Note: the PDK is modified. The flow below ran on ASAP7 with modified .lib files, in which the cells' delays, pin capacitances and power were randomly rescaled. The results are therefore not those of the original ASAP7. The other PDK files (.lef, .gds, wire RC) are unchanged.

[src/rtl/ir_transmitter_pkg.sv]
// ============================================================================
// Module      : ir_transmitter_pkg
// Description : Shared protocol constants, state encoding and helpers for the
//               pulse-width IR protocol (transmitter side; the receiver is
//               meant to import the same package).
//               Frame = 4-unit start mark, then 12 data bits LSB first, each
//               a 1-unit (bit 0) or 2-unit (bit 1) mark preceded by a 1-unit
//               space, then a trailing gap.
// Ports       : none (package)
// Revision    : 1.0 - initial release
// ============================================================================
`default_nettype none

package ir_transmitter_pkg;

   // Unit multipliers, in multiples of BASE_PULSE_WIDTH
   localparam int START_UNITS = 4;
   localparam int ZERO_UNITS  = 1;
   localparam int ONE_UNITS   = 2;
   localparam int SPACE_UNITS = 1;

   // Data bits per frame
   localparam int FRAME_BITS  = 12;

   typedef enum logic [2:0] {
      ST_IDLE  = 3'd0,
      ST_START = 3'd1,
      ST_SPACE = 3'd2,
      ST_BIT   = 3'd3,
      ST_GAP   = 3'd4
   } tx_state_t;

   // Longest single interval in units; sizes the duration counter.
   function automatic int max_units(input int gap_units);
      int m;
      m = START_UNITS;
      if (ONE_UNITS > m) m = ONE_UNITS;
      if (gap_units > m) m = gap_units;
      return m;
   endfunction

endpackage

`default_nettype wire

[src/rtl/ir_transmitter_carrier_gen.sv]
// ============================================================================
// Module      : ir_carrier_gen
// Description : Gated carrier generator for the IR LED. While enable is high
//               the output toggles every CARRIER_HALF_PERIOD cycles; the
//               phase restarts high on every rising edge of enable. Output is
//               0 whenever enable is low. CARRIER_HALF_PERIOD = 0 passes
//               enable straight through (registered), i.e. no modulation.
//               enable is expected to be the next-cycle mark indication so
//               the registered carrier lines up with the registered envelope.
// Ports       : clk     - clock
//               rst_n   - asynchronous active-low reset
//               enable  - mark indication (next-cycle value)
//               carrier - registered, gated carrier
// Revision    : 1.0 - initial release
// ============================================================================
`default_nettype none

module ir_carrier_gen #(
   parameter int CARRIER_HALF_PERIOD = 625
) (
   input  logic clk,
   input  logic rst_n,
   input  logic enable,
   output logic carrier
);

   generate
      if (CARRIER_HALF_PERIOD == 0) begin : g_unmodulated
         always_ff @(posedge clk or negedge rst_n) begin
            if (!rst_n) carrier <= 1'b0;
            else        carrier <= enable;
         end
      end else begin : g_modulated
         localparam int CNT_W = (CARRIER_HALF_PERIOD > 1) ? $clog2(CARRIER_HALF_PERIOD) : 1;
         localparam logic [CNT_W-1:0] c_half_last = CNT_W'(CARRIER_HALF_PERIOD - 1);

         logic [CNT_W-1:0] r_cnt;
         logic             r_enable_d;

         always_ff @(posedge clk or negedge rst_n) begin
            if (!rst_n) begin
               r_cnt      <= '0;
               r_enable_d <= 1'b0;
               carrier    <= 1'b0;
            end else begin
               r_enable_d <= enable;
               if (!enable) begin
                  r_cnt   <= '0;
                  carrier <= 1'b0;
               end else if (!r_enable_d) begin
                  // New mark: restart with the phase high
                  r_cnt   <= '0;
                  carrier <= 1'b1;
               end else if (r_cnt == c_half_last) begin
                  r_cnt   <= '0;
                  carrier <= ~carrier;
               end else begin
                  r_cnt   <= r_cnt + 1'b1;
               end
            end
         end
      end
   endgenerate

endmodule

`default_nettype wire

[src/rtl/ir_transmitter.sv]
// ============================================================================
// Module      : ir_transmitter
// Description : Pulse-width IR frame transmitter. Accepts one 12-bit word per
//               frame through a send/busy handshake and emits the frame as an
//               active-low envelope (receiver polarity) plus an active-high,
//               carrier-modulated LED drive.
// Ports       : clk    - clock
//               rst_n  - asynchronous active-low reset
//               data   - word to send, sampled on the accept cycle only
//               send   - request; accepted on a clock edge while not busy
//               busy   - frame in progress, including the trailing gap
//               done   - one-cycle pulse on the cycle busy falls
//               ir     - envelope, 0 during a mark, idle 1
//               ir_led - LED drive, carrier during a mark, otherwise 0
// Revision    : 1.0 - initial release
// ============================================================================
`default_nettype none

module ir_transmitter
   import ir_transmitter_pkg::*;
#(
   parameter int BASE_PULSE_WIDTH    = 30000,
   parameter int CARRIER_HALF_PERIOD = 625,
   parameter int GAP_UNITS           = 4
) (
   input  logic                  clk,
   input  logic                  rst_n,
   input  logic [FRAME_BITS-1:0] data,
   input  logic                  send,
   output logic                  busy,
   output logic                  done,
   output logic                  ir,
   output logic                  ir_led
);

   localparam int DUR_W = $clog2(max_units(GAP_UNITS) * BASE_PULSE_WIDTH);
   localparam int BIT_W = $clog2(FRAME_BITS + 1);

   // Terminal counts: each interval lasts units*BASE cycles (0 .. N*BASE-1)
   localparam logic [DUR_W-1:0] c_start_last = DUR_W'(START_UNITS * BASE_PULSE_WIDTH - 1);
   localparam logic [DUR_W-1:0] c_space_last = DUR_W'(SPACE_UNITS * BASE_PULSE_WIDTH - 1);
   localparam logic [DUR_W-1:0] c_zero_last  = DUR_W'(ZERO_UNITS  * BASE_PULSE_WIDTH - 1);
   localparam logic [DUR_W-1:0] c_one_last   = DUR_W'(ONE_UNITS   * BASE_PULSE_WIDTH - 1);
   localparam logic [DUR_W-1:0] c_gap_last   = DUR_W'(GAP_UNITS   * BASE_PULSE_WIDTH - 1);
   localparam logic [BIT_W-1:0] c_last_bit   = BIT_W'(FRAME_BITS - 1);

   tx_state_t             r_state;
   logic [DUR_W-1:0]      r_dur;
   logic [BIT_W-1:0]      r_bit_cnt;
   logic [FRAME_BITS-1:0] r_shift;

   tx_state_t             w_state_next;
   logic [DUR_W-1:0]      w_dur_next;
   logic [BIT_W-1:0]      w_bit_next;
   logic [FRAME_BITS-1:0] w_shift_next;
   logic                  w_dur_last;
   logic                  w_done_next;
   logic                  w_busy_next;
   logic                  w_mark_next;

   // End of the current interval
   always_comb begin
      w_dur_last = 1'b0;
      case (r_state)
         ST_START: w_dur_last = (r_dur == c_start_last);
         ST_SPACE: w_dur_last = (r_dur == c_space_last);
         ST_BIT:   w_dur_last = (r_dur == (r_shift[0] ? c_one_last : c_zero_last));
         ST_GAP:   w_dur_last = (r_dur == c_gap_last);
         default:  w_dur_last = 1'b0;
      endcase
   end

   // Next state, datapath next values and next registered outputs
   always_comb begin
      w_state_next = r_state;
      w_dur_next   = r_dur + 1'b1;
      w_bit_next   = r_bit_cnt;
      w_shift_next = r_shift;
      w_done_next  = 1'b0;

      case (r_state)
         ST_IDLE: begin
            w_dur_next = '0;
            // busy is registered from the state, so IDLE here means busy=0
            if (send) begin
               w_state_next = ST_START;
               w_shift_next = data;
               w_bit_next   = '0;
            end
         end
         ST_START: begin
            if (w_dur_last) begin
               w_state_next = ST_SPACE;
               w_dur_next   = '0;
            end
         end
         ST_SPACE: begin
            if (w_dur_last) begin
               w_state_next = ST_BIT;
               w_dur_next   = '0;
            end
         end
         ST_BIT: begin
            if (w_dur_last) begin
               w_dur_next   = '0;
               w_shift_next = {1'b0, r_shift[FRAME_BITS-1:1]};
               w_bit_next   = r_bit_cnt + 1'b1;
               // No space after the last bit: the gap follows directly
               w_state_next = (r_bit_cnt == c_last_bit) ? ST_GAP : ST_SPACE;
            end
         end
         ST_GAP: begin
            if (w_dur_last) begin
               w_state_next = ST_IDLE;
               w_dur_next   = '0;
               w_done_next  = 1'b1;
            end
         end
         default: begin
            w_state_next = ST_IDLE;
            w_dur_next   = '0;
         end
      endcase

      w_mark_next = (w_state_next == ST_START) || (w_state_next == ST_BIT);
      w_busy_next = (w_state_next != ST_IDLE);
   end

   always_ff @(posedge clk or negedge rst_n) begin
      if (!rst_n) begin
         r_state   <= ST_IDLE;
         r_dur     <= '0;
         r_bit_cnt <= '0;
         r_shift   <= '0;
         busy      <= 1'b0;
         done      <= 1'b0;
         ir        <= 1'b1;
      end else begin
         r_state   <= w_state_next;
         r_dur     <= w_dur_next;
         r_bit_cnt <= w_bit_next;
         r_shift   <= w_shift_next;
         busy      <= w_busy_next;
         done      <= w_done_next;
         ir        <= ~w_mark_next;
      end
   end

   // Fed with the next-cycle mark so its registered output aligns with ir
   ir_carrier_gen #(
      .CARRIER_HALF_PERIOD (CARRIER_HALF_PERIOD)
   ) u_carrier (
      .clk     (clk),
      .rst_n   (rst_n),
      .enable  (w_mark_next),
      .carrier (ir_led)
   );

endmodule

`default_nettype wire

[config.mk]
export PLATFORM = asap7
export DESIGN_NAME = ir_transmitter
export DESIGN_NICKNAME = d
export VERILOG_FILES = /design/src/rtl/ir_transmitter_pkg.sv /design/src/rtl/ir_transmitter_carrier_gen.sv /design/src/rtl/ir_transmitter.sv
export SDC_FILE = /design/constraint.sdc
export NUM_CORES = 1
export LEC_CHECK = 0
export BUFFER_PORTS_ARGS = -buffer_cell BUFx2_ASAP7_75t_R
export CAP_MARGIN = 20
export CORE_ASPECT_RATIO = 2
export CORE_UTILIZATION = 36
export CORNER = TC
export DETAILED_ROUTE_END_ITERATION = 10
export GPL_ROUTABILITY_DRIVEN = 1
export GPL_TIMING_DRIVEN = 0
export HOLD_SLACK_MARGIN = 15.0
export PLACE_DENSITY = 0.64
export SLEW_MARGIN = 20
export SYNTH_ARGS = -nofsm -noshare
export SYNTH_HDL_FRONTEND = slang
export SYNTH_SLANG_ARGS = --single-unit
export TC_NLDM_LIB_FILES = /design/modified/asap7sc7p5t_AO_RVT_TT_nldm_211120.lib /design/modified/asap7sc7p5t_INVBUF_RVT_TT_nldm_220122.lib /design/modified/asap7sc7p5t_OA_RVT_TT_nldm_211120.lib /design/modified/asap7sc7p5t_SIMPLE_RVT_TT_nldm_211120.lib /design/modified/asap7sc7p5t_SEQ_RVT_TT_nldm_220123.lib
[constraint.sdc]
# times in ps, capacitances in fF
create_clock -name clk -period 680 [get_ports clk]
set_clock_uncertainty 15 [all_clocks]
set_input_delay 170 -clock clk [delete_from_list [all_inputs] [get_ports clk]]
set_output_delay 170 -clock clk [all_outputs]
set_load 5 [all_outputs]
[asap7_excerpts/config.mk]
# From asap7/config.mk (excerpt)
# The design's config.mk overrides what is set with ?=.
export DONT_USE_CELLS          = *x1p*_ASAP7* *xp*_ASAP7*
export DONT_USE_CELLS          += SDF* ICG*
export PLACE_DENSITY ?= 0.60
export MIN_ROUTING_LAYER       ?= M2
export MIN_CLK_ROUTING_LAYER   ?= M4
export MAX_ROUTING_LAYER       ?= M7
[asap7_excerpts/tech.lef]
# From asap7/lef/asap7_tech_1x_201209.lef (excerpt)
LAYER M1
  TYPE ROUTING ;
  DIRECTION VERTICAL ;
  PITCH 0.036 ;
  WIDTH 0.018 ;
END M1
LAYER M2
  TYPE ROUTING ;
  DIRECTION HORIZONTAL ;
  WIDTH 0.018 ;
  PITCH 0.045 0.036 ;
END M2
LAYER M3
  TYPE ROUTING ;
  DIRECTION VERTICAL ;
  PITCH 0.036 ;
  WIDTH 0.018 ;
END M3
LAYER M4
  TYPE ROUTING ;
  DIRECTION HORIZONTAL ;
  PITCH 0.048 ;
  WIDTH 0.024 ;
END M4
LAYER M5
  TYPE ROUTING ;
  DIRECTION VERTICAL ;
  PITCH 0.048 ;
  WIDTH 0.024 ;
END M5
LAYER M6
  TYPE ROUTING ;
  DIRECTION HORIZONTAL ;
  PITCH 0.064 ;
  WIDTH 0.032 ;
END M6
LAYER M7
  TYPE ROUTING ;
  DIRECTION VERTICAL ;
  PITCH 0.064 ;
  WIDTH 0.032 ;
  TYPE ROUTING ;
  DIRECTION VERTICAL ;
END M7
# From asap7/lef/asap7sc7p5t_28_R_1x_220121a.lef (excerpt)
SITE asap7sc7p5t
  CLASS CORE ;
  SIZE 0.054 BY 0.270 ;
END asap7sc7p5t
[asap7_excerpts/setRC.tcl]
# From asap7/setRC.tcl (excerpt)
# kohm/um and fF/um, for estimates until the routed wires are extracted.
set_layer_rc -layer M2 -resistance 4.62311E-02 -capacitance 1.84542E-01
set_layer_rc -layer M3 -resistance 3.63251E-02 -capacitance 1.53955E-01
set_layer_rc -layer M4 -resistance 2.03083E-02 -capacitance 1.89434E-01
set_layer_rc -layer M5 -resistance 1.93005E-02 -capacitance 1.71593E-01
set_layer_rc -layer M6 -resistance 1.18619E-02 -capacitance 1.76146E-01
set_layer_rc -layer M7 -resistance 1.25311E-02 -capacitance 1.47030E-01
set_wire_rc -signal -resistance 3.23151E-02 -capacitance 1.73323E-01
set_wire_rc -clock -resistance 5.13971E-02 -capacitance 1.44549E-01
[asap7_excerpts/modified/cells.lib]
/* modified .lib (not the original values) */
/* Excerpt of the modified library that the flow read. It holds, for a selection of cell families,
   the type with the most total area after synthesis of the first run. It also covers part of the
   worst setup path after synthesis of the first run. Delay tables are given for some arcs of that
   path, cut to the rows and columns near its slews and loads. Of an arc's conditions, only those
   that set its delay on the path are kept. The other tables are samples, cut to their first index
   points. Units and nominal conditions, the same in each file, are given once. Everything else is
   left out. */
/* /design/modified/asap7sc7p5t_AO_RVT_TT_nldm_211120.lib (modified) */
library (asap7sc7p5t_AO_RVT_TT_nldm_211120) {
  delay_model : table_lookup;
  capacitive_load_unit (1,ff);
  leakage_power_unit : "1pW";
  time_unit : "1ps";
  voltage_unit : "1V";
  nom_voltage : 0.7;
  lu_table_template (delay_template_7x7_x1) {
    variable_1 : input_net_transition;
    variable_2 : total_output_net_capacitance;
  }
  power_lut_template (power_template_7x7_x1) {
    variable_1 : input_transition_time;
    variable_2 : total_output_net_capacitance;
  }
  cell (AO221x1_ASAP7_75t_R) {
    area : 0.1458;
    leakage_power () {
      value : 205.444;
    }
    pin (Y) {
      direction : output;
      function : "(A1 * A2) + (B1 * B2) + (C)";
      timing () {
        related_pin : "A1";
        timing_sense : positive_unate;
        timing_type : combinational;
        cell_rise (delay_template_7x7_x1) {
          index_1 ("5, 10");
          index_2 ("0.72, 1.44, 2.88");
          values ( \
            "26.8439, 30.8333, 37.6734", \
            "28.3544, 32.3403, 39.1798" \
          );
        }
      }
      internal_power () {
        related_pin : "C";
        when : "(!A1 * !A2 * !B1 * !B2)";
        rise_power (power_template_7x7_x1) {
          index_1 ("5, 10, 20");
          index_2 ("0.72, 1.44, 2.88");
          values ( \
            "0.0703073, 0.0731343, 0.0757882", \
            "0.0686181, 0.0713238, 0.0741645", \
            "0.0653324, 0.0672533, 0.0694228" \
          );
        }
      }
    }
    pin (A1) {
      direction : input;
      capacitance : 0.585168;
    }
    pin (A2) {
      direction : input;
      capacitance : 0.542631;
    }
    pin (B1) {
      direction : input;
      capacitance : 0.642117;
    }
    pin (B2) {
      direction : input;
      capacitance : 0.601343;
    }
    pin (C) {
      direction : input;
      capacitance : 0.597256;
    }
  }
}
/* /design/modified/asap7sc7p5t_INVBUF_RVT_TT_nldm_220122.lib (modified) */
library (asap7sc7p5t_INVBUF_RVT_TT_nldm_211120) {
  lu_table_template (delay_template_7x7_x1) {
    variable_1 : input_net_transition;
    variable_2 : total_output_net_capacitance;
  }
  cell (BUFx2_ASAP7_75t_R) {
    area : 0.0729;
    leakage_power () {
      value : 189.632;
    }
    pin (Y) {
      direction : output;
      function : "A";
      timing () {
        related_pin : "A";
        timing_sense : positive_unate;
        timing_type : combinational;
        cell_rise (delay_template_7x7_x1) {
          index_1 ("5, 10");
          index_2 ("1.44, 2.88, 5.76");
          values ( \
            "16.1108, 19.265, 24.949", \
            "17.8019, 20.8899, 26.678" \
          );
        }
      }
    }
    pin (A) {
      direction : input;
      capacitance : 0.502222;
    }
  }
  cell (INVx1_ASAP7_75t_R) {
    area : 0.04374;
    leakage_power () {
      value : 54.7399;
    }
    pin (Y) {
      direction : output;
      function : "!A";
      timing () {
        related_pin : "A";
        timing_sense : negative_unate;
        timing_type : combinational;
        cell_rise (delay_template_7x7_x1) {
          index_1 ("5, 10");
          index_2 ("0.72, 1.44");
          values ( \
            "6.21643, 8.85712", \
            "7.82942, 10.4543" \
          );
        }
      }
    }
    pin (A) {
      direction : input;
      capacitance : 0.725316;
    }
  }
}
/* /design/modified/asap7sc7p5t_OA_RVT_TT_nldm_211120.lib (modified) */
library (asap7sc7p5t_OA_RVT_TT_nldm_211120) {
  lu_table_template (delay_template_7x7_x1) {
    variable_1 : input_net_transition;
    variable_2 : total_output_net_capacitance;
  }
  cell (OAI21x1_ASAP7_75t_R) {
    area : 0.11664;
    leakage_power () {
      value : 177.908;
    }
    pin (Y) {
      direction : output;
      function : "(!A1 * !A2) + (!B)";
      timing () {
        related_pin : "A1";
        timing_sense : negative_unate;
        timing_type : combinational;
        cell_rise (delay_template_7x7_x1) {
          index_1 ("5, 10, 20");
          index_2 ("0.72, 1.44, 2.88");
          values ( \
            "11.0548, 14.1041, 20.1558", \
            "12.678, 15.7579, 21.8478", \
            "16.0449, 19.2846, 25.3957" \
          );
        }
      }
    }
    pin (A1) {
      direction : input;
      capacitance : 1.00116;
    }
    pin (A2) {
      direction : input;
      capacitance : 0.857247;
    }
    pin (B) {
      direction : input;
      capacitance : 1.12562;
    }
  }
}
/* /design/modified/asap7sc7p5t_SIMPLE_RVT_TT_nldm_211120.lib (modified) */
library (asap7sc7p5t_SIMPLE_RVT_TT_nldm_211120) {
  lu_table_template (delay_template_7x7_x1) {
    variable_1 : input_net_transition;
    variable_2 : total_output_net_capacitance;
  }
  power_lut_template (power_template_7x7_x1) {
    variable_1 : input_transition_time;
    variable_2 : total_output_net_capacitance;
  }
  cell (AND2x4_ASAP7_75t_R) {
    area : 0.1458;
    pin (Y) {
      direction : output;
      function : "(A * B)";
      timing () {
        related_pin : "B";
        timing_sense : positive_unate;
        timing_type : combinational;
        cell_fall (delay_template_7x7_x1) {
          index_1 ("10, 20");
          index_2 ("2.88, 5.76, 11.52");
          values ( \
            "22.9461, 26.4713, 32.5233", \
            "27.1231, 30.6407, 36.5238" \
          );
        }
      }
    }
    pin (A) {
      direction : input;
      capacitance : 1.14556;
    }
    pin (B) {
      direction : input;
      capacitance : 1.10479;
    }
  }
  cell (AND3x1_ASAP7_75t_R) {
    area : 0.08748;
    leakage_power () {
      value : 171.292;
    }
    pin (Y) {
      direction : output;
      function : "(A * B * C)";
      internal_power () {
        related_pin : "C";
        rise_power (power_template_7x7_x1) {
          index_1 ("5, 10, 20");
          index_2 ("0.72, 1.44");
          values ( \
            "0.0932653, 0.0973337", \
            "0.0901984, 0.0940803", \
            "0.0856769, 0.089199" \
          );
        }
      }
    }
    pin (A) {
      direction : input;
      capacitance : 0.660526;
    }
    pin (B) {
      direction : input;
      capacitance : 0.619377;
    }
    pin (C) {
      direction : input;
      capacitance : 0.618565;
    }
  }
  cell (NAND2x1_ASAP7_75t_R) {
    area : 0.08748;
    leakage_power () {
      value : 105.833;
    }
    pin (Y) {
      direction : output;
      function : "(!A) + (!B)";
      timing () {
        related_pin : "A";
        timing_sense : negative_unate;
        timing_type : combinational;
        cell_rise (delay_template_7x7_x1) {
          index_1 ("5, 10");
          index_2 ("0.72, 1.44, 2.88");
          values ( \
            "12.4525, 16.0096, 22.9474", \
            "14.511, 18.1848, 25.0994" \
          );
        }
      }
    }
    pin (A) {
      direction : input;
      capacitance : 1.24763;
    }
    pin (B) {
      direction : input;
      capacitance : 1.24782;
    }
  }
  cell (NOR2x1_ASAP7_75t_R) {
    area : 0.08748;
    leakage_power () {
      value : 143.61;
    }
    pin (Y) {
      direction : output;
      function : "(!A * !B)";
      timing () {
        related_pin : "A";
        timing_sense : negative_unate;
        timing_type : combinational;
        cell_rise (delay_template_7x7_x1) {
          index_1 ("5, 10");
          index_2 ("0.72, 1.44");
          values ( \
            "10.7305, 13.9744", \
            "12.469, 15.7384" \
          );
        }
      }
    }
    pin (A) {
      direction : input;
      capacitance : 1.30177;
    }
    pin (B) {
      direction : input;
      capacitance : 1.32233;
    }
  }
  cell (OR2x2_ASAP7_75t_R) {
    area : 0.08748;
    pin (Y) {
      direction : output;
      function : "(A) + (B)";
      timing () {
        related_pin : "B";
        timing_sense : positive_unate;
        timing_type : combinational;
        cell_fall (delay_template_7x7_x1) {
          index_1 ("10, 20, 40, 80");
          index_2 ("1.44, 2.88, 5.76");
          values ( \
            "26.7496, 30.55, 36.8708", \
            "30.3271, 34.1282, 40.4543", \
            "36.9254, 40.7835, 47.1418", \
            "46.2371, 50.2675, 56.8266" \
          );
        }
      }
    }
    pin (A) {
      direction : input;
      capacitance : 0.511784;
    }
    pin (B) {
      direction : input;
      capacitance : 0.525972;
    }
  }
  cell (OR3x1_ASAP7_75t_R) {
    area : 0.08748;
    leakage_power () {
      value : 114.592;
    }
    pin (Y) {
      direction : output;
      function : "(A) + (B) + (C)";
    }
    pin (A) {
      direction : input;
      capacitance : 0.597424;
    }
    pin (B) {
      direction : input;
      capacitance : 0.558593;
    }
    pin (C) {
      direction : input;
      capacitance : 0.558881;
    }
  }
  cell (OR4x1_ASAP7_75t_R) {
    area : 0.10206;
    pin (Y) {
      direction : output;
      function : "(A) + (B) + (C) + (D)";
      timing () {
        related_pin : "D";
        timing_sense : positive_unate;
        timing_type : combinational;
        cell_fall (delay_template_7x7_x1) {
          index_1 ("20, 40, 80, 160");
          index_2 ("2.88, 5.76");
          values ( \
            "55.7501, 68.0104", \
            "59.4873, 71.7439", \
            "65.353, 77.8098", \
            "73.6134, 86.4386" \
          );
        }
      }
    }
    pin (A) {
      direction : input;
      capacitance : 0.602137;
    }
    pin (B) {
      direction : input;
      capacitance : 0.557374;
    }
    pin (C) {
      direction : input;
      capacitance : 0.553255;
    }
    pin (D) {
      direction : input;
      capacitance : 0.572904;
    }
  }
  cell (OR5x1_ASAP7_75t_R) {
    area : 0.11664;
    pin (Y) {
      direction : output;
      function : "(A) + (B) + (C) + (D) + (E)";
      timing () {
        related_pin : "E";
        timing_sense : positive_unate;
        timing_type : combinational;
        cell_fall (delay_template_7x7_x1) {
          index_1 ("20, 40");
          index_2 ("1.44, 2.88, 5.76");
          values ( \
            "58.7644, 66.8451, 80.0089", \
            "62.3656, 70.4348, 83.597" \
          );
        }
      }
    }
    pin (A) {
      direction : input;
      capacitance : 0.521828;
    }
    pin (B) {
      direction : input;
      capacitance : 0.474364;
    }
    pin (C) {
      direction : input;
      capacitance : 0.472686;
    }
    pin (D) {
      direction : input;
      capacitance : 0.473322;
    }
    pin (E) {
      direction : input;
      capacitance : 0.511003;
    }
  }
  cell (TIEHIx1_ASAP7_75t_R) {
    area : 0.04374;
    leakage_power () {
      value : 1.46431;
    }
    pin (H) {
      direction : output;
      function : "1";
    }
  }
  cell (XNOR2x1_ASAP7_75t_R) {
    area : 0.17496;
    pin (Y) {
      direction : output;
      function : "(A * B) + (!A * !B)";
      timing () {
        related_pin : "B";
        timing_sense : positive_unate;
        timing_type : combinational;
        when : "A";
        cell_fall (delay_template_7x7_x1) {
          index_1 ("10, 20, 40");
          index_2 ("0.72, 1.44");
          values ( \
            "22.436, 25.2683", \
            "26.5543, 29.3911", \
            "33.3401, 36.2292" \
          );
        }
      }
    }
    pin (A) {
      direction : input;
      capacitance : 1.97543;
    }
    pin (B) {
      direction : input;
      capacitance : 1.97126;
    }
  }
  cell (XNOR2x2_ASAP7_75t_R) {
    area : 0.16038;
    leakage_power () {
      value : 293.306;
    }
    pin (Y) {
      direction : output;
      function : "(A * B) + (!A * !B)";
    }
    pin (A) {
      direction : input;
      capacitance : 1.26445;
    }
    pin (B) {
      direction : input;
      capacitance : 1.22245;
    }
  }
}
/* /design/modified/asap7sc7p5t_SEQ_RVT_TT_nldm_220123.lib (modified) */
library (asap7sc7p5t_SEQ_RVT_TT_nldm_220123) {
  lu_table_template (delay_template_7x7) {
    variable_1 : input_net_transition;
    variable_2 : total_output_net_capacitance;
  }
  power_lut_template (passive_power_template_7x1) {
    variable_1 : input_transition_time;
  }
  cell (DFFASRHQNx1_ASAP7_75t_R) {
    area : 0.37908;
    leakage_power () {
      value : 308.754;
    }
    pin (QN) {
      direction : output;
      function : "IQN";
      timing () {
        related_pin : "CLK";
        timing_sense : non_unate;
        timing_type : rising_edge;
        cell_fall (delay_template_7x7) {
          index_1 ("5, 10, 20");
          index_2 ("1.44, 2.88, 5.76, 11.52");
          values ( \
            "50.5757, 58.478, 70.1614, 88.9662", \
            "52.0764, 59.9825, 71.6658, 90.4748", \
            "54.9987, 62.9064, 74.5918, 93.4023" \
          );
        }
      }
    }
    pin (CLK) {
      direction : input;
      capacitance : 0.569366;
      internal_power () {
        when : "(!D * !RESETN * !SETN * !QN)";
        rise_power (passive_power_template_7x1) {
          index_1 ("5, 10");
          values ( \
            "0.293715, 0.290519" \
          );
        }
      }
    }
    pin (D) {
      direction : input;
      capacitance : 0.690865;
    }
    pin (RESETN) {
      direction : input;
      capacitance : 0.909942;
    }
    pin (SETN) {
      direction : input;
      capacitance : 1.32772;
    }
    ff (IQN,IQNN) {
      clear : "!SETN";
      clocked_on : "CLK";
      next_state : "!D";
      preset : "!RESETN";
    }
  }
}
Results with the modified .lib:
* Yosys cells after proc, flatten, opt, wreduce, memory -nomap -nowiden
Cells that the tools add are included.
** Operators by class
- $lt $le $gt $ge :: 0
- $mul :: 0
- Multiplexer cells :: 25
- $add $sub $neg :: 3
- Equal/unequal tests :: 14
- Reductions and logical operators :: 7
- Bitwise operators :: 2
- Shifts and indexed selects :: 0
- Divide/modulo/power cells :: 0
** Operators with widths (count)
- two-way mux 17 bit :: 2
- two-way mux 10 bit :: 3
- two-way mux 12 bit :: 2
- case mux 12 bit (2 select lines) :: 1
- two-way mux 3 bit :: 6
- adder 17 x 1 -> 17 bit, second input constant :: 1
- == test 17 x 15 -> 1 bit, second input constant :: 1
- == test 17 x 16 -> 1 bit :: 1
- == test 17 bit, second input constant :: 1
- two-way mux 16 bit :: 1
- case mux 3 bit (5 select lines) :: 1
- adder 10 x 1 -> 10 bit, second input constant :: 1
- == test 10 bit, second input constant :: 1
- == test 3 x 2 -> 1 bit, second input constant :: 3
- two-way mux 4 bit :: 2
- case mux 4 bit (2 select lines) :: 1
- == test 3 x 1 -> 1 bit, second input constant :: 2
- two-way mux 1 bit :: 5
- adder 4 x 1 -> 4 bit, second input constant :: 1
- == test 4 bit, second input constant :: 1
- != test 2 bit, second input constant :: 2
- OR reduction 4 bit :: 1
- == test 3 bit, second input constant :: 1
- logical NOT 3 bit :: 1
- other kinds (8) :: 9
** Storage, ports and cells
- Memories kept :: 0
- ROM bits :: 0
- Bits in writable memories :: 0
- Register bits :: 51
- Latch bits :: 0
- Output and inout bits :: 4

* Longest topological paths before layout
Gate-level depths: netlist of the first run.
- Depth in word-level cells :: 8
- Depth in mapped cells :: 9

* Hierarchy
A second synthesis of the first run with hierarchy kept.
** Second synthesis, totals
- Cells, all modules :: 261
- Area, all modules :: 39.016 um^2
** By module, submodules not included
- ir_transmitter :: seq. area each 14.784 um^2, times used 1, cells an instance 212, area each 30.778 um^2
- ir_carrier_gen :: seq. area each 4.549 um^2, times used 1, cells an instance 49, area each 8.238 um^2

* Worst setup path after synthesis of the first run
No wires, ideal clock.
- Path kind :: register to register
- From :: reg r_dur[0]
- To :: reg r_dur[16]
- Data required time :: 658.0 ps
- Stages on the path, launching flop included :: 8
- Period minus slack after synthesis :: 440.1 ps
- Setup slack :: 239.9 ps
- Path buffers :: 0
- Library setup time :: 7.0 ps
- Arrival :: 418.1 ps
- Cells stage by stage :: DFFASRHQNx1 -> OR4x1 -> OR4x1 -> OR5x1 -> OR2x2 -> OR5x1 -> XNOR2x1 -> AND2x4
** Between the ends
- Longest elaborated chain between the ends :: 4
- Elaborated cells between the ends (all ways) :: 7
- Those cells by class :: add/sub (1); eq/ne (3); mux (3)
** RTL lines
- start, declared :: RTL line ir_transmitter.sv:48 : logic [DUR_W-1:0] r_dur;
- start signal, assigned :: RTL line ir_transmitter.sv:140 : r_dur <= w_dur_next;
- parallel branches: the longest is 2 deep, another holds adder 17 x 1 -> 17 bit
- two-way mux 17 bit * (2 in a row)
- via w_dur_next[16] :: RTL line ir_transmitter.sv:53 : logic [DUR_W-1:0] w_dur_next;
Mark *: on every way through the listed nets, which the timed path passes.
A chain may end at the register's enable or synchronous reset.

* Worst setup path in the final report of the first run
Same ends and word-level chain as after synthesis.

* Cells and area after synthesis of the first run, for the excerpt's cell types
** Instances and area
- DFFASRHQNx1 :: count 50, total area 18.954 um^2
- AND3x1 :: count 25, total area 2.187 um^2
- AO221x1 :: count 11, total area 1.604 um^2
- NAND2x1 :: count 16, total area 1.400 um^2
- NOR2x1 :: count 16, total area 1.400 um^2
- INVx1 :: count 30, total area 1.312 um^2
- OR3x1 :: count 15, total area 1.312 um^2
- OAI21x1 :: count 7, total area 0.816 um^2
- BUFx2 :: count 11, total area 0.802 um^2
- XNOR2x2 :: count 5, total area 0.802 um^2
- OR4x1 :: count 6, total area 0.612 um^2
- OR5x1 :: count 5, total area 0.583 um^2
- OR2x2 :: count 6, total area 0.525 um^2
- XNOR2x1 :: count 1, total area 0.175 um^2
- AND2x4 :: count 1, total area 0.146 um^2
- TIEHIx1 :: count 1, total area 0.044 um^2
- other types (13) :: count 41, total area 4.622 um^2
- all cells :: count 247, total area 37.296 um^2

* Slew, load and delay along the worst setup path after synthesis of the first run
No wires, ideal clock.
** Launch
- Path kind :: register to register
- Clock arrival at the launching flip-flop :: 0.0 ps
** Arc by arc
- DFFASRHQNx1 :: arc CLK -> QN, edge in and out rise -> fall, input slew 0.0 ps, output load 3.77 fF, arc delay 60.6 ps, output arrival 60.6 ps
- OR4x1 :: arc D -> Y, edge in and out fall -> fall, input slew 38.1 ps, output load 4.12 fF, arc delay 64.4 ps, output arrival 125.0 ps
- OR4x1 :: arc D -> Y, edge in and out fall -> fall, input slew 40.8 ps, output load 3.62 fF, arc delay 62.7 ps, output arrival 187.7 ps
- OR5x1 :: arc E -> Y, edge in and out fall -> fall, input slew 37.3 ps, output load 2.38 fF, arc delay 67.1 ps, output arrival 254.9 ps
- OR2x2 :: arc B -> Y, edge in and out fall -> fall, input slew 31.3 ps, output load 4.36 fF, arc delay 41.2 ps, output arrival 296.0 ps
- OR5x1 :: arc E -> Y, edge in and out fall -> fall, input slew 23.6 ps, output load 2.58 fF, arc delay 65.8 ps, output arrival 361.8 ps
- XNOR2x1 :: arc B -> Y, edge in and out fall -> fall, input slew 32.7 ps, output load 1.10 fF, arc delay 32.4 ps, output arrival 394.2 ps
- AND2x4 :: arc B -> Y, edge in and out fall -> fall, input slew 18.7 ps, output load 0.69 fF, arc delay 23.9 ps, output arrival 418.1 ps
** End of the path
- Arrival :: 418.1 ps
- Data required time :: 658.0 ps
- Setup slack :: 239.9 ps

Results with the modified .lib:
==> results of run 1 <==
==> power by group through the flow <==
stage	sequential [W]	clock, W	combinational (W)
CTS	0.0000647	0.0000666	0.00000586
global placement	0.0000670	0	0.00000582
floorplan	0.0000669	0	0.00000241
finish	0.0000646	0.0000658	0.00000700
detailed placement	0.0000670	0	0.00000586
global route	0.0000646	0.0000692	0.00000745
==> stage by stage <==
stage,cell area [um^2],instances,setup slack [ps],hold slack (ps)
6_report,45.6,430,209,52.3
3_5_place_dp,43.8,420,217,54.8
5_1_grt,45.6,430,197,56.3
4_1_cts,45.0,428,210,53.3
3_3_place_gp,43.8,420,222,53.6
2_1_floorplan,39.4,296,240,51.3
==> registers in the layout (all words and copies together) (netlist names) <==
signal	count
u_carrier.g_modulated.r_enable_d	1
r_bit_cnt	4
u_carrier.g_modulated.r_cnt	10
u_carrier.carrier	1
done	1
ir	1
r_shift	12
r_state	2
r_dur	17
busy	1
==> layer usage <==
layer	global-route usage	up-vias
M1	-	945
M2	0.104	1366
M3	0.120	94
M4	0.0144	17
M5	0.0172	0
M6	0	0
M7	0	-
==> layout make-up <==
type / instances / area (um^2)
Multi-Input combinational cell: 155 / 16.2
Clock buffer: 6 / 0.948
Fill cell: 527 / 56.4
Timing Repair Buffer: 20 / 1.90
Sequential cell: 50 / 19.0
Tap cell: 106 / 3.09
Tie cell: 50 / 2.19
Clock inverter: 2 / 0.233
Inverter: 30 / 1.31
Buffer: 11 / 0.802
==> cells in the final DEF, fill, tap and decap left out, drive strengths merged <==
cell and instances:
DFFASRHQN 50, TIEHI 50, BUF 37, INV 32, AND3 25, NAND2 16, NOR2 16, OR3 15
AND2 14, AO221 11, OA21 7, OAI21 7, OR2 6, OR4 6, XNOR2 6, OR5 5
NOR3 4, AOI21 3, XOR2 3, AO21 2, AO32 2, AND5 2, AOI22 1, AND4 1
OA211 1, OA22 1, AO33 1
==> how the worst min path moves through the flow <==
stage,from,to,slack [ps],cells past startpoint
floorplan,r_shift[11],r_shift[11],51,2
global placement,r_shift[11],r_shift[11],54,2
detailed placement,r_shift[11],r_shift[11],55,2
CTS,r_shift[11],r_shift[11],53,2
global route,r_shift[11],r_shift[11],56,2
finish,r_shift[11],r_shift[11],52,2
==> kinds of logic after synthesis <==
logic type,Yosys count,share of synthesized area
and+or+nand+nor,110,0.276
DFF,50,0.508
xor gates and xnor gates,9,0.0391
buffers and inverters,41,0.0567
AOI/OAI and AO/OA,36,0.119
other,1,0.00117
==> worst register-to-register path: cells and delay by family (launching register included) <==
| kind | cells | stage delay (ps) |
|---|---|---|
| and+or+nand+nor | 6 | 348 |
| DFF | 1 | 72 |
| xor gates and xnor gates | 1 | 23 |
==> results.cfg, run 1 <==
[route]
detailedRoute.firstPassIterationCount = 4
route.m4.wl_um = 32
avgRoutedWirePerCell_um = 1.45
route.vias.total = 2422
wl_m2_um = 226
drt_iter0_drc = 40
ant_nets = 0
drc_errors = 0
finalWirelength_um = 622
m3WireLength_um = 342
highest-signal-layer = M5
avgViaCountPerCell = 5.63

[yosys]
synth-seq-cells = 50
yosysSeqAreaShare = 0.508
synth.distinct_cells = 29
synth_cells = 247
synth.most_common_cell = DFFASRHQNx1
yosys-top-cells-area = DFFASRHQNx1, AND3x1, AO221x1
synthTopCellsByCount = DFFASRHQNx1, INVx1, AND3x1, NAND2x1, NOR2x1
async_flop_share = 1.00
synth_top_cell_area_share = 0.508
ys_warn_count = 1
synthFlopType = DFFASRHQNx1
synth_top_cell_by_area = DFFASRHQNx1
avgSynthCellArea_um2 = 0.151
synthesis.area_um2 = 37.3

[critical_path]
endpoint = r_dur[16]
cp-start-kind = flop
critPathLaunch = r_dur[0]
cp.buffers_inverters = 0
r2r_slack_ps = 209
critPathSlowestCell = DFFASRHQNx1
crit_type = reg2reg
cp.arrival_ps = 499
slowest_delay_ps = 72
crit_fanout = 6
required_ps = 708
cpLargestDelayFamily = simple AND/OR/NAND/NOR gates
ff2ff_path_depth = 7
crit_path_cell_trace = OR4x1 > OR4x1 > OR5x1 > OR2x2 > OR5x1 > XNOR2x1 > AND2x4
worstReg2RegStart = r_dur[0]
crit_cells = 7
cp-end-kind = flop
rr_endpoint = r_dur[16]

[clock_network]
cts.htree.levels = 2
ctsHoldBuffers = 0
cts_buffer_depth = 2
cts_tree = built
path_clk_slew_ps = 34
postCtsSetupRepairBufs = 0
cts_root_buf = BUFx4
clkSinkCount = 50
numCtsBuffers = 5
cts-resized-gates = 0
clock_latency_ps = 59

[timing]
setup-tns-final_ps = 0
min_period_ps = 471
fin_crit_sh = 0.693
rsz0062_at_grt = false
max_freq_mhz = 2120
slew_headroom = 0.730
report.final.hold_viol_count = 0
drv_slew = 0
setup_viol = 0
tightest_slew_ps = 86.5

[floorplan]
dieArea_um2 = 151
die_y_um = 16.4
rows = 53
core-area_um2 = 102
dieWidth_um = 9.20
start_util = 0.366
ios = 19

[layout]
area_delta_synth_final_pct = 22.3
final_nets = 338
fin_util = 0.447
final_layout_size_suffix_gt1_frac = 0.238
antenna_cells = 0

[pwr]
switching_share = 0.293
total_power_w = 0.000137
clock_power_share = 0.479
pwr-share-seq = 0.470
p_int_w = 0.0000971
netSwitchingPower_w = 0.0000402
power.density_nw_per_um2 = 3010
combPwrFrac = 0.051
p_leak_nw = 46.4
ir_drop_mv = 1.12

[placed_design]
gp_congestion = 0.526
io_buffer_count = 18
dp_hpwl_um = 461

[grt]
grt_pass1_wl_mm = 1.06
grt_usage = 0.0527
grt_pass1_vias = 2410
grt_start_max_net_pins = 51
grt.overflow.total = 0

[hold_path]
hold_path_class = reg2reg

[outcome]
status = complete, no violations

[flow_run]
cap_violations = 0
(Power assumes the default switching activity.)
==> run 2: changes to the inputs <==
--- a/config.mk
+++ b/config.mk
@@ -14,7 +14,7 @@
 export GPL_ROUTABILITY_DRIVEN = 1
 export GPL_TIMING_DRIVEN = 0
 export HOLD_SLACK_MARGIN = 15.0
-export PLACE_DENSITY = 0.64
+export PLACE_DENSITY = 0.66
 export SLEW_MARGIN = 20
 export SYNTH_ARGS = -nofsm -noshare
 export SYNTH_HDL_FRONTEND = slang
==> constraint.sdc (replaced) <==
# times in ps, capacitances in fF
create_clock -name clk -period 380 [get_ports clk]
set_clock_uncertainty 15 [all_clocks]
set_input_delay 95 -clock clk [delete_from_list [all_inputs] [get_ports clk]]
set_output_delay 95 -clock clk [all_outputs]
set_load 5 [all_outputs]
Results with the modified .lib:
==> results.cfg, run 2 (same netlist as run 1, synthesis figures left out) <==
[timing]
report.final.hold_viol_count = 0
whs_ps = 25.8
fin_crit_sh = 1.01
rsz0062_at_grt = true
max_freq_mhz = 2600
slew_headroom = 0.789
drv_slew = 0
worst_slack_ps = -4.31
tightest_slew_ps = 67.5
setup_viol = 1
min_period_ps = 384

[placed_design]
gp_congestion = 0.542
io_buffer_count = 18
dp_hpwl_um = 461
dp_slack_ps = -65.5

[floorplan]
dieArea_um2 = 151
dieWidth_um = 9.20
rows = 53
start_util = 0.366
core-area_um2 = 102
ios = 19
die_y_um = 16.4

[layout]
fin_util = 0.463
final_cell_mix = DFFASRHQNx1, TIEHIx1, INVx1
largest-register = r_dur
largest_reg_flops = 17
fillers = 518
area_delta_synth_final_pct = 26.5
final_layout_size_suffix_gt1_frac = 0.286
final_nets = 354
antenna_cells = 0
reg_top3 = r_dur: 17 flops, r_shift: 12 flops, u_carrier.g_modulated.r_cnt: 10 flops

[pwr]
p_leak_nw = 51.9
total_power_w = 0.000212
power.density_nw_per_um2 = 4490
ir_drop_mv = 1.44

[route]
avgViaCountPerCell = 5.66
drt_iter0_drc = 80
route.m4.wl_um = 45
finalWirelength_um = 656
detailedRoute.firstPassIterationCount = 4
route.vias.total = 2518
m3WireLength_um = 355
avgRoutedWirePerCell_um = 1.47
drc_errors = 0
wl_m2_um = 236
highest-signal-layer = M5
ant_nets = 0

[grt]
grt_pass1_wl_mm = 1.10
grt_usage = 0.0547
grt_pass1_vias = 2533
grt_start_max_net_pins = 51
grt.overflow.total = 0

[clock_network]
numCtsBuffers = 5
cts_buffer_depth = 2
clock_latency_ps = 56
path_clk_slew_ps = 28
cts_tree = built
cts.htree.levels = 2
clkSinkCount = 50
cts_root_buf = BUFx4

[critical_path]
r2r_slack_ps = -4
cp.arrival_ps = 411
crit_fanout = 5
worstReg2RegStart = r_dur[1]
rr_endpoint = r_dur[16]
required_ps = 407
cp-end-kind = flop
cp-start-kind = flop
ff2ff_path_depth = 7
crit_type = reg2reg

[outcome]
status = finished, violations left
violations = negative setup slack

[flow_run]
cap_violations = 0

[hold_path]
hold_path_class = in2async
==> run 2: cell count changes in the layout (fill, tap and decap cells not counted), sizes merged <==
cell / delta
BUF: +17
INV: -2
==> run 2: repair_timing <==
action / 4_1_cts / 5_1_grt
setup endpoints to repair: 18 / 14
setup buffers: 11 / 5
gates resized for setup: 4 / 7
pin swaps: 7 / 7
hold buffers: 0 / 0
==> run 2: report_power, final <==
group,internal [W],switching [W],total (W)
Clock,0.0000326,0.0000509,0.0000835
Sequential,0.000116,0,0.000116
Combinational,0.00000383,0.00000886,0.0000127
Total,0.000152,0.0000598,0.000212
==> run 2: cell type report <==
cell class / count / area, um^2 / area share
well taps: 106 / 3.09 / 0.0655
repair buffers: 36 / 3.35 / 0.0711
inverters: 30 / 1.34 / 0.0284
plain buffers: 11 / 1.01 / 0.0213
tie cells: 50 / 2.19 / 0.0464
multi-input cells: 155 / 16.6 / 0.351
flip-flops and latches: 50 / 19.0 / 0.402
clock buffers: 7 / 0.685 / 0.0145
==> run 2: stage by stage <==
step,cells,TNS (ps),cell area [um^2]
after floorplan,296,-101,39.7
after global placement,420,-332,44.1
after detailed placement,420,-361,44.1
after CTS,438,-7.82,45.8
after global routing,445,-19.2,47.2
final,445,-4.31,47.2
==> run 2: layer usage <==
| layer | GRT usage | vias up |
|---|---|---|
| M7 | 0 | - |
| M2 | 0.113 | 1396 |
| M6 | 0 | 0 |
| M4 | 0.0134 | 19 |
| M3 | 0.121 | 128 |
| M1 | - | 975 |
| M5 | 0.0183 | 0 |
==> run 2: worst max-delay path by stage <==
| stage | to | slack [ps] | depth (start not counted) | startpoint |
|---|---|---|---|---|
| 2_1_floorplan | r_dur[16] | -41 | 7 | r_dur[1] |
| 3_3_place_gp | r_dur[16] | -61 | 7 | r_dur[0] |
| 3_5_place_dp | r_dur[16] | -65 | 7 | r_dur[0] |
| 4_1_cts | r_dur[16] | -8 | 7 | r_dur[1] |
| 5_1_grt | r_dur[16] | -7 | 7 | r_dur[1] |
| 6_report | r_dur[16] | -4 | 7 | r_dur[1] |
==> run 2: critical path, stage by stage, from the launching register on <==
cell and delay, ps:
DFFASRHQNx1 58, OR4x2 56, OR4x1 44, OR5x1 50, OR2x2 37, OR5x1 61
XNOR2x1 23, AND2x4 26
==> run 3: changes to the inputs <==
--- a/config.mk
+++ b/config.mk
@@ -14,7 +14,7 @@
 export GPL_ROUTABILITY_DRIVEN = 1
 export GPL_TIMING_DRIVEN = 0
 export HOLD_SLACK_MARGIN = 15.0
-export PLACE_DENSITY = 0.66
+export PLACE_DENSITY_LB_ADDON = 0.25
 export SLEW_MARGIN = 20
 export SYNTH_ARGS = -nofsm -noshare
 export SYNTH_HDL_FRONTEND = slang
Results with the modified .lib:
==> results.cfg, run 3 (same netlist as run 1, synthesis figures left out) <==
[timing]
report.final.hold_viol_count = 0
min_period_ps = 381
rsz0062_at_grt = true
slew_headroom = 0.783
tightest_slew_ps = 69.4
setup_viol = 1
worst_slack_ps = -0.862
drv_slew = 0
max_freq_mhz = 2630
whs_ps = 22.0
fin_crit_sh = 1.00

[critical_path]
r2r_slack_ps = -0.9
cp-end-kind = flop
cpLargestDelayFamily = simple AND/OR/NAND/NOR gates
critPathSlowestCell = OR5x1
cp.buffers_inverters = 0
cp-start-kind = flop
required_ps = 407
crit_type = reg2reg
crit_fanout = 5
cp.arrival_ps = 407
slowest_delay_ps = 61
crit_path_cell_trace = OR4x2 > OR4x1 > OR5x1 > OR2x2 > OR5x1 > XNOR2x1 > AND2x4
crit_top_cell = OR5x1

[grt]
grt_start_max_net_pins = 51
grt_usage = 0.0551
grt_pass1_wl_mm = 1.10
grt_pass1_vias = 2488
grt.overflow.total = 0

[layout]
final_cell_mix = DFFASRHQNx1, TIEHIx1, INVx1
antenna_cells = 0
largest_reg_flops = 17
fin_area_um2 = 48.2
reg_top3 = r_dur: 17 flops, r_shift: 12 flops, u_carrier.g_modulated.r_cnt: 10 flops
fillers = 530
multi_input_area_um2 = 16.6
register_area_um2 = 19.0
area_delta_synth_final_pct = 29.2
largest-register = r_dur
final_nets = 355
fin_util = 0.472
final_layout_size_suffix_gt1_frac = 0.290

[placed_design]
gp_congestion = 0.526
dp_slack_ps = -62.2
post_dp_cell_area_um2 = 44.1
io_buffer_count = 18
dp_hpwl_um = 452

[pwr]
power.density_nw_per_um2 = 5730
netSwitchingPower_w = 0.0000666
clock_power_share = 0.535
p_leak_nw = 54.4
pwr-share-seq = 0.419
p_int_w = 0.000209
ir_drop_mv = 2.08
combPwrFrac = 0.046
switching_share = 0.241

[clock_network]
cts_root_buf = BUFx4
clock_latency_ps = 56
clkSinkCount = 50
ctsHoldBuffers = 0
numCtsBuffers = 5
cts_tree = built
cts.htree.levels = 2
path_clk_slew_ps = 29
cts_buffer_depth = 2

[route]
drt_iter0_drc = 84
drc_errors = 0
route.vias.total = 2540
finalWirelength_um = 657
avgRoutedWirePerCell_um = 1.47
detailedRoute.firstPassIterationCount = 4
avgViaCountPerCell = 5.68
ant_nets = 0

[outcome]
violations = negative setup slack
status = finished, violations left

[hold_path]
hold_path_class = in2async

[floorplan]
dieWidth_um = 9.20
start_util = 0.366
core-area_um2 = 102
rows = 53
ios = 19
dieArea_um2 = 151
die_y_um = 16.4

[flow_run]
cap_violations = 0
run 3: cell types whose count changed in the layout (fill, tap and decap cells not counted):
cell and change:
INVx2 -1, BUFx24 +2, BUFx10 +1, INVx3 +1
BUFx3 -1
run 3: metrics by stage:
| stage | cells | power (W) | TNS, ps |
|---|---|---|---|
| floorplan | 296 | 0.000124 | -101 |
| global placement | 420 | 0.000130 | -346 |
| finish | 447 | 0.000276 | -0.862 |
| detailed placement | 420 | 0.000130 | -381 |
| CTS | 438 | 0.000276 | -2.61 |
| global route | 447 | 0.000282 | -7.72 |
run 3: power by group through the flow:
stage / registers [W] / clock network (W) / logic [W]
after floorplan: 0.000120 / 0 / 0.00000429
after CTS: 0.000116 / 0.000149 / 0.0000105
after global placement: 0.000120 / 0 / 0.0000104
final: 0.000116 / 0.000148 / 0.0000126
after global routing: 0.000116 / 0.000153 / 0.0000136
after detailed placement: 0.000120 / 0 / 0.0000105
run 3: what timing repair did:
item / CTS / global route
cloned: 0 / 0
pin swaps: 6 / 11
setup endpoints to repair: 18 / 16
setup buffers: 10 / 7
gates resized for setup: 6 / 6
run 3: final timing paths:
path | cells past startpoint | to | startpoint
worst max-delay path | 7 | r_dur[16] | r_dur[1]
worst min-delay path | 1 | r_dur[12] | rst_n
max in group asynchronous | 2 | ir | rst_n
worst max register to register | 7 | r_dur[16] | r_dur[1]
min in group clk | 2 | r_shift[11] | data[11]
worst min register to register | 2 | r_shift[11] | r_shift[11]
run 3: layout make-up:
class / instances / share of cell area
Tie cell: 50 / 0.0454
Buffer: 11 / 0.0209
Multi-Input combinational cell: 155 / 0.344
Inverter: 30 / 0.0281
Tap cell: 106 / 0.0641
Clock buffer: 8 / 0.0330
Sequential cell: 50 / 0.393
Timing Repair Buffer: 37 / 0.0714
run 3: metal layers:
| layer | wire, um | vias up | global-route usage |
|---|---|---|---|
| M6 | 0 | 0 | 0 |
| M4 | 41 | 14 | 0.0163 |
| M5 | 23 | 0 | 0.0183 |
| M3 | 347 | 121 | 0.119 |
| M1 | - | 978 | - |
| M7 | 0 | - | 0 |
| M2 | 244 | 1427 | 0.115 |
